--- config.mk ---
export PLATFORM = ihp-sg13g2
export DESIGN_NAME = vga_sync_gen_flat
export DESIGN_NICKNAME = d
export VERILOG_FILES = /design/src/rtl/vga_sync_if.sv /design/src/rtl/vga_sync_gen.sv /design/src/flat_wrapper.sv
export SDC_FILE = /design/constraint.sdc
export NUM_CORES = 1
export LEC_CHECK = 0
export ABC_AREA = 1
export BUFFER_PORTS_ARGS = -buffer_cell sg13g2_buf_4
export CORE_MARGIN = 18
export CORE_UTILIZATION = 50
export DETAILED_ROUTE_END_ITERATION = 12
export PLACE_DENSITY_LB_ADDON = 0.12
export SYNTH_ARGS = -nofsm -noshare
export SYNTH_HDL_FRONTEND = slang
export SYNTH_SLANG_ARGS = --single-unit
--- constraint.sdc ---
create_clock -name clk -period 2.3 [get_ports clk]
set_clock_uncertainty 0.1 [all_clocks]
set_input_delay 0.115 -clock clk [delete_from_list [all_inputs] [get_ports clk]]
set_output_delay 0.115 -clock clk [all_outputs]
set_load 0.01 [all_outputs]
--- src/rtl/vga_sync_if.sv ---
// Beam-position and pixel-output bundle between the VGA timing generator
// (master) and the pixel generator / pad logic (slave).
interface vga_sync_if;
    logic       en;
    logic [5:0] rgb_in;
    logic [9:0] hpos;
    logic [9:0] vpos;
    logic       active;
    logic       line_start;
    logic       frame_start;
    logic [7:0] uo_vga;

    modport master (
        input  en, rgb_in,
        output hpos, vpos, active, line_start, frame_start, uo_vga
    );

    modport slave (
        output en, rgb_in,
        input  hpos, vpos, active, line_start, frame_start, uo_vga
    );
endinterface

--- src/rtl/vga_sync_gen.sv ---
// VGA pixel/line counters plus the registered TinyVGA PMOD output byte;
// colour is masked to zero outside the visible area.
module vga_sync_gen #(
    parameter int H_ACTIVE = 640,
    parameter int H_FP     = 16,
    parameter int H_SYNC   = 96,
    parameter int H_BP     = 48,
    parameter int V_ACTIVE = 480,
    parameter int V_FP     = 10,
    parameter int V_SYNC   = 2,
    parameter int V_BP     = 33,
    parameter bit SYNC_POL = 1'b0
) (
    input  logic       clk,
    input  logic       rst,
    vga_sync_if.master bus
);

    // 11-bit bounds so a sync window ending exactly at 1024 still compares correctly.
    localparam logic [10:0] H_ACT_END  = 11'(H_ACTIVE);
    localparam logic [10:0] H_SYNC_BEG = 11'(H_ACTIVE + H_FP);
    localparam logic [10:0] H_SYNC_END = 11'(H_ACTIVE + H_FP + H_SYNC);
    localparam logic [9:0]  H_LAST     = 10'(H_ACTIVE + H_FP + H_SYNC + H_BP - 1);
    localparam logic [10:0] V_ACT_END  = 11'(V_ACTIVE);
    localparam logic [10:0] V_SYNC_BEG = 11'(V_ACTIVE + V_FP);
    localparam logic [10:0] V_SYNC_END = 11'(V_ACTIVE + V_FP + V_SYNC);
    localparam logic [9:0]  V_LAST     = 10'(V_ACTIVE + V_FP + V_SYNC + V_BP - 1);
    localparam logic [7:0]  UO_RESET   = {~SYNC_POL, 3'b000, ~SYNC_POL, 3'b000};

    logic [9:0]  h;
    logic [9:0]  v;
    logic [7:0]  uo;
    logic [10:0] h_x;
    logic [10:0] v_x;
    logic        active;
    logic        hs_i;
    logic        vs_i;
    logic        hs_pin;
    logic        vs_pin;
    logic [5:0]  rgb_m;

    assign h_x    = {1'b0, h};
    assign v_x    = {1'b0, v};
    assign active = (h_x < H_ACT_END) && (v_x < V_ACT_END);
    assign hs_i   = (h_x >= H_SYNC_BEG) && (h_x < H_SYNC_END);
    assign vs_i   = (v_x >= V_SYNC_BEG) && (v_x < V_SYNC_END);
    assign hs_pin = hs_i ~^ SYNC_POL;
    assign vs_pin = vs_i ~^ SYNC_POL;
    assign rgb_m  = active ? bus.rgb_in : 6'b000000;

    always_ff @(posedge clk or posedge rst) begin
        // NOTE: non-blocking assignments so every register samples the pre-edge
        // counter values; the output byte then describes the same pixel as the colour.
        if (rst) begin
            h  <= '0;
            v  <= '0;
            uo <= UO_RESET;
        end else if (bus.en) begin
            uo <= {hs_pin, rgb_m[0], rgb_m[2], rgb_m[4],
                   vs_pin, rgb_m[1], rgb_m[3], rgb_m[5]};
            if (h == H_LAST) begin
                h <= '0;
                v <= (v == V_LAST) ? 10'd0 : v + 10'd1;
            end else begin
                h <= h + 10'd1;
            end
        end
    end

    // Strobes are not gated by en; consumers qualify them.
    assign bus.hpos        = h;
    assign bus.vpos        = v;
    assign bus.active      = active;
    assign bus.line_start  = (h == 10'd0);
    assign bus.frame_start = (h == 10'd0) && (v == 10'd0);
    assign bus.uo_vga      = uo;

endmodule

--- src/flat_wrapper.sv ---
// flat-port wrapper written by rule: the top's interface ports become plain ports
module vga_sync_gen_flat 
#(
    parameter int H_ACTIVE = 640,
    parameter int H_FP     = 16,
    parameter int H_SYNC   = 96,
    parameter int H_BP     = 48,
    parameter int V_ACTIVE = 480,
    parameter int V_FP     = 10,
    parameter int V_SYNC   = 2,
    parameter int V_BP     = 33,
    parameter bit SYNC_POL = 1'b0
)
  (clk, rst, bus_en, bus_rgb_in, bus_hpos, bus_vpos, bus_active, bus_line_start, bus_frame_start, bus_uo_vga);
  vga_sync_if bus_i ();
  input  logic clk;
  input  logic rst;
  input wire logic [$bits(bus_i.en)-1:0] bus_en;
  input wire logic [$bits(bus_i.rgb_in)-1:0] bus_rgb_in;
  output wire logic [$bits(bus_i.hpos)-1:0] bus_hpos;
  output wire logic [$bits(bus_i.vpos)-1:0] bus_vpos;
  output wire logic [$bits(bus_i.active)-1:0] bus_active;
  output wire logic [$bits(bus_i.line_start)-1:0] bus_line_start;
  output wire logic [$bits(bus_i.frame_start)-1:0] bus_frame_start;
  output wire logic [$bits(bus_i.uo_vga)-1:0] bus_uo_vga;
  assign bus_i.en = bus_en;
  assign bus_i.rgb_in = bus_rgb_in;
  assign bus_hpos = bus_i.hpos;
  assign bus_vpos = bus_i.vpos;
  assign bus_active = bus_i.active;
  assign bus_line_start = bus_i.line_start;
  assign bus_frame_start = bus_i.frame_start;
  assign bus_uo_vga = bus_i.uo_vga;
  vga_sync_gen #(.H_ACTIVE(H_ACTIVE), .H_FP(H_FP), .H_SYNC(H_SYNC), .H_BP(H_BP), .V_ACTIVE(V_ACTIVE), .V_FP(V_FP), .V_SYNC(V_SYNC), .V_BP(V_BP), .SYNC_POL(SYNC_POL)) u_core (.clk(clk), .rst(rst), .bus(bus_i));
endmodule
# Yosys cells after proc, flatten, opt, wreduce, memory -nomap -nowiden
# Index checks and enable logic that the tools add are counted.
# totals
register_bits	28
input_bits	9
out_inout_bits	31
word_cells	25
# classes
addsub	2
n_lt_le_gt_ge	6
n_eq_ne	2
n_mux	3
bitwise_logic	2
reduce_logical	7
# op_table
op	n
10-bit by 1-bit adder with 10-bit output (second input constant)	2
10-bit equality test (second input constant)	2
10-bit logical NOT	2
10-bit less-than comparator (second input constant)	2
10-bit by 9-bit less-than comparator with 1-bit output (second input constant)	2
10-bit 2-to-1 mux	2
10-bit >= comparator (second input constant)	1
10-bit by 9-bit >= comparator with 1-bit output (second input constant)	1
6-bit 2-to-1 mux	1
1-bit logical AND	4
1-bit inverter	2
2-bit AND reduction	1

# Depth between registers and ports, before layout
# depth
ltp_word	3
depth_mapped	8
mapped_depth_nobuf	8

# Worst setup path before layout
# No wires, ideal clock.
# synth_path
kind	register to register
startpoint	register u_core.h[0], in the netlist u_core.bus.hpos[0]
endpoint	register u_core.v[6], in the netlist u_core.bus.vpos[6]
arrival_time_ns	0.909
required_ns	2.076
slack_ns	1.168
path_stages_with_launch	8
n_path_buf	1
path_cell_list	dfrbpq_1 -> nand2_2 -> nor2b_2 -> nand3_1 -> nor2b_2 -> buf_8 -> nand3_1 -> xnor2_1
# synth_via
elab_chain_cells	2
# synth_rtl
item	line	rtl
start: declaration	vga_sync_gen.sv:30	logic [9:0] h;
start signal: assignment	vga_sync_gen.sv:65	h <= h + 10'd1;
10-bit equality test	vga_sync_gen.sv:61	if (h == H_LAST) begin
2-bit AND reduction (no source line)	n/a	
end signal: assignment	vga_sync_gen.sv:63	v <= (v == V_LAST) ? 10'd0 : v + 10'd1;
end: declaration	vga_sync_gen.sv:31	logic [9:0] v;
# No other way between the ends.
# A chain may end at the register's enable or synchronous reset.

# Worst setup path after layout
# layout_path
startpoint	input bus_en
endpoint	register u_core.v[6], in the netlist u_core.bus.vpos[6]
# layout_via
elab_chain_cells	1
# layout_rtl
item	line	rtl
start: declaration	flat_wrapper.sv:18	input wire logic [$bits(bus_i.en)-1:0] bus_en;
2-bit AND reduction (no source line)	n/a	
# No other way between the ends.

==> results.py <==
metrics = {
    "outcome": {
        "outcome": "completed",
    },
    "timing": {
        "tns_ns": 0,
        "setup-violations-final": 0,
        "report.final.slew_viol_count": 0,
        "worst_pin_slew_ns": 0.286,
        "finalWorstSetupSlack_ns": 0.826,
        "drv_fanout": 0,
        "rsz0062_at_grt": "no",
        "fin_crit_ns": 1.47,
        "fin_crit_sh": 0.641,
        "relSlewSlack": 0.886,
        "fmax_ghz": 0.679,
        "final_hold_viol_count": 0,
    },
    "critical_path": {
        "reg2regPathDepth": 6,
        "timing.rr.end": "u_core.bus.vpos[6]",
        "path_buf_inv": 3,
        "start_kind": "primary input",
        "crit_arrival_ns": 1.45,
        "ff2ff_setup_slack_ns": 0.86,
        "critical_path_class": "in -> reg",
        "worstPathRequired_ns": 2.27,
        "path_max_fanout": 8,
        "reg2reg_from": "u_core.bus.hpos[8]",
        "cp_top_family": "buffers and inverters",
        "crit_chain": "dlygate4sd3_1 > buf_4 > nor2b_2 > nand3_1 > nor2b_2 > buf_1 > nand3_1 > xnor2_1",
        "slowest_stage": "dlygate4sd3_1",
        "endpoint_kind": "flip-flop",
        "max_stage_delay_ns": 0.35,
    },
    "run": {
        "max-cap-violations": 0,
    },
    "cells_and_area": {
        "drive_above_1_share": 0.209,
        "area_growth_pct": 28.7,
        "antennaDiodeCount": 0,
        "multi_input_area_sq_um": 1030,
        "fill_cells": 238,
        "finish.net_count": 241,
        "fin_area_sq_um": 3360,
        "final_cells": 230,
        "regArea_sq_um": 1370,
    },
    "logic_synthesis": {
        "synth_top_area_frac": 0.525,
        "synthesis.area_sq_um": 2610,
        "netlist_instances": 175,
        "syn_avg_cell_area_sq_um": 14.9,
        "synth-seq-area-share": 0.525,
        "ys_types": 21,
        "synth_fp_nets": 184,
        "synthTopCellsByArea": "dfrbpq_1, nand2_1, inv_1, nand3_1, nor2_1",
        "yosysTopAreaCell": "dfrbpq_1",
        "synth-seq-cells": 28,
        "yosysWarnings": 1,
    },
    "routing": {
        "finalWirelength_um": 5320,
        "route.metal4.wl_um": 98,
        "drt_iter0_markers": 88,
        "drc": 0,
        "vias": 1330,
        "routedWlPerCell_um": 23.1,
        "drt_pass1_iterations": 4,
        "via_per_inst": 5.78,
        "postRouteAntennaNets": 0,
        "wl_metal3_um": 2190,
        "metal2_length_um": 3030,
    },
    "place": {
        "dp_hpwl_um": 4250,
        "dpl.cell_count": 218,
        "post_dp_cell_area_sq_um": 3180,
        "place_ws_ns": 0.913,
        "gp_congestion": 0.489,
        "io_buffers": 39,
    },
    "floorplanning": {
        "die_x_um": 108,
        "rows": 18,
        "die_area_sq_um": 11700,
        "ios": 40,
        "die_h_um": 108,
        "fp.coreArea_sq_um": 4900,
        "num_tap_cells": 0,
        "start_util": 0.534,
    },
    "grt": {
        "overflow": 0,
        "grt_usage": 0.0659,
        "first_global_vias": 1333,
        "grt_pass1_wl_um": 8680,
        "grt_max_degree": 9,
        "antenna_found_initial": 0,
    },
    "clock_network": {
        "cts_root_buf": "buf_4",
        "cts_buffers": 5,
        "cts.repair.resized": 0,
        "clk_path_buf_depth": 2,
        "cts.sink_count": 28,
        "clkTransAtPathRegs_ns": 0.05,
        "cts_tree": "built",
        "clock_latency_ns": 0.20,
        "htreeDepth": 2,
        "cts_setup_buffers": 0,
        "cts-hold-fix-buffers": 7,
    },
    "pwr": {
        "vdd_ir_drop_max_uv": 4190,
        "p_leak_nw": 119,
        "cellPowerDensity_nw_per_um2": 374,
    },
    "min_path": {
        "hold_class": "in -> async",
    },
}
## worst max-delay path by stage
stage                                   from            endpoint  cells past startpoint  slack [ns]
after floorplan           u_core.bus.hpos[0]  u_core.bus.vpos[6]                      7        1.17
after global placement    u_core.bus.hpos[7]  u_core.bus.vpos[6]                      7        0.99
after detailed placement  u_core.bus.hpos[8]  u_core.bus.vpos[6]                      6        0.91
after CTS                             bus_en  u_core.bus.vpos[6]                      8        0.86
after global routing      u_core.bus.hpos[8]  u_core.bus.vpos[6]                      6        0.74
final                                 bus_en  u_core.bus.vpos[6]                      8        0.83
## final cells by class
cell class,count,area share
sequential,28,0.408
inverter,30,0.0485
timing repair buffer,53,0.217
multi-input combinational,114,0.305
clock buffer,5,0.0216
## power by group
part | switching (mW) | total, mW | internal (mW)
combinational | 0.118 | 0.254 | 0.136
sequential | 0.0688 | 0.827 | 0.758
clock | 0.0974 | 0.178 | 0.0804
## placed cells by master, fill, tap and decap left out, types with 3 or more instances in the layout
cell,count
buf_4,44
a21oi_1,8
inv_1,30
xnor2_1,5
nor2_1,21
nor2b_1,4
dfrbpq_1,28
nand2_1,24
buf_1,7
o21ai_1,9
dlygate4sd3_1,7
nand3_1,18
xor2_1,3
nor3_1,10
## cell usage after synthesis
| cell | n |
|---|---|
| nand4_1 | 1 |
| buf_1 | 1 |
| buf_8 | 2 |
| nor2_2 | 1 |
| nor2b_2 | 2 |
| a21oi_1 | 8 |
| nor4_1 | 2 |
| nor3_1 | 10 |
| nand3b_1 | 2 |
| dfrbpq_1 | 28 |
| nand2b_1 | 2 |
| nand3_1 | 18 |
| o21ai_1 | 9 |
| xor2_1 | 3 |
| nand2_2 | 1 |
| nand2_1 | 24 |
| or4_1 | 1 |
| nor2_1 | 21 |
| xnor2_1 | 5 |
| inv_1 | 30 |
| nor2b_1 | 4 |
## worst register-to-register path, delay by kind of cell, from the launching register on
family                 cells  stage delay, ns
AND/OR/NAND/NOR            4            0.63
flip-flops                 1            0.27
buffers and inverters      1            0.18
XOR/XNOR                   1            0.13
## stage by stage
step	hold WS [ns]	utilization	power [mW]
final	0.110	0.687	1.26
after global routing	0.112	0.687	1.32
after CTS	0.103	0.687	1.27
after floorplan	0.120	-	0.940
after global placement	0.181	0.649	1.07
after detailed placement	0.190	0.649	1.08
## metal layers
metal,share of wire,GRT usage
Metal3,0.41,0.0937
Metal5,0,0
Metal4,0.018,0
Metal2,0.57,0.182
## flip-flops by register name (all words and copies together), names as in the netlist
register and count:
u_core.bus.hpos 10, u_core.bus.vpos 10, u_core.bus.uo_vga 8
## kinds of logic after synthesis
kind of cell | after synthesis | synth area share
simple gates | 89 | 0.289
flops | 28 | 0.525
xor+xnor | 8 | 0.0444
buf+inv | 33 | 0.0833
compound gates | 17 | 0.0590
No activity file was read; power rests on OpenSTA's default activity.
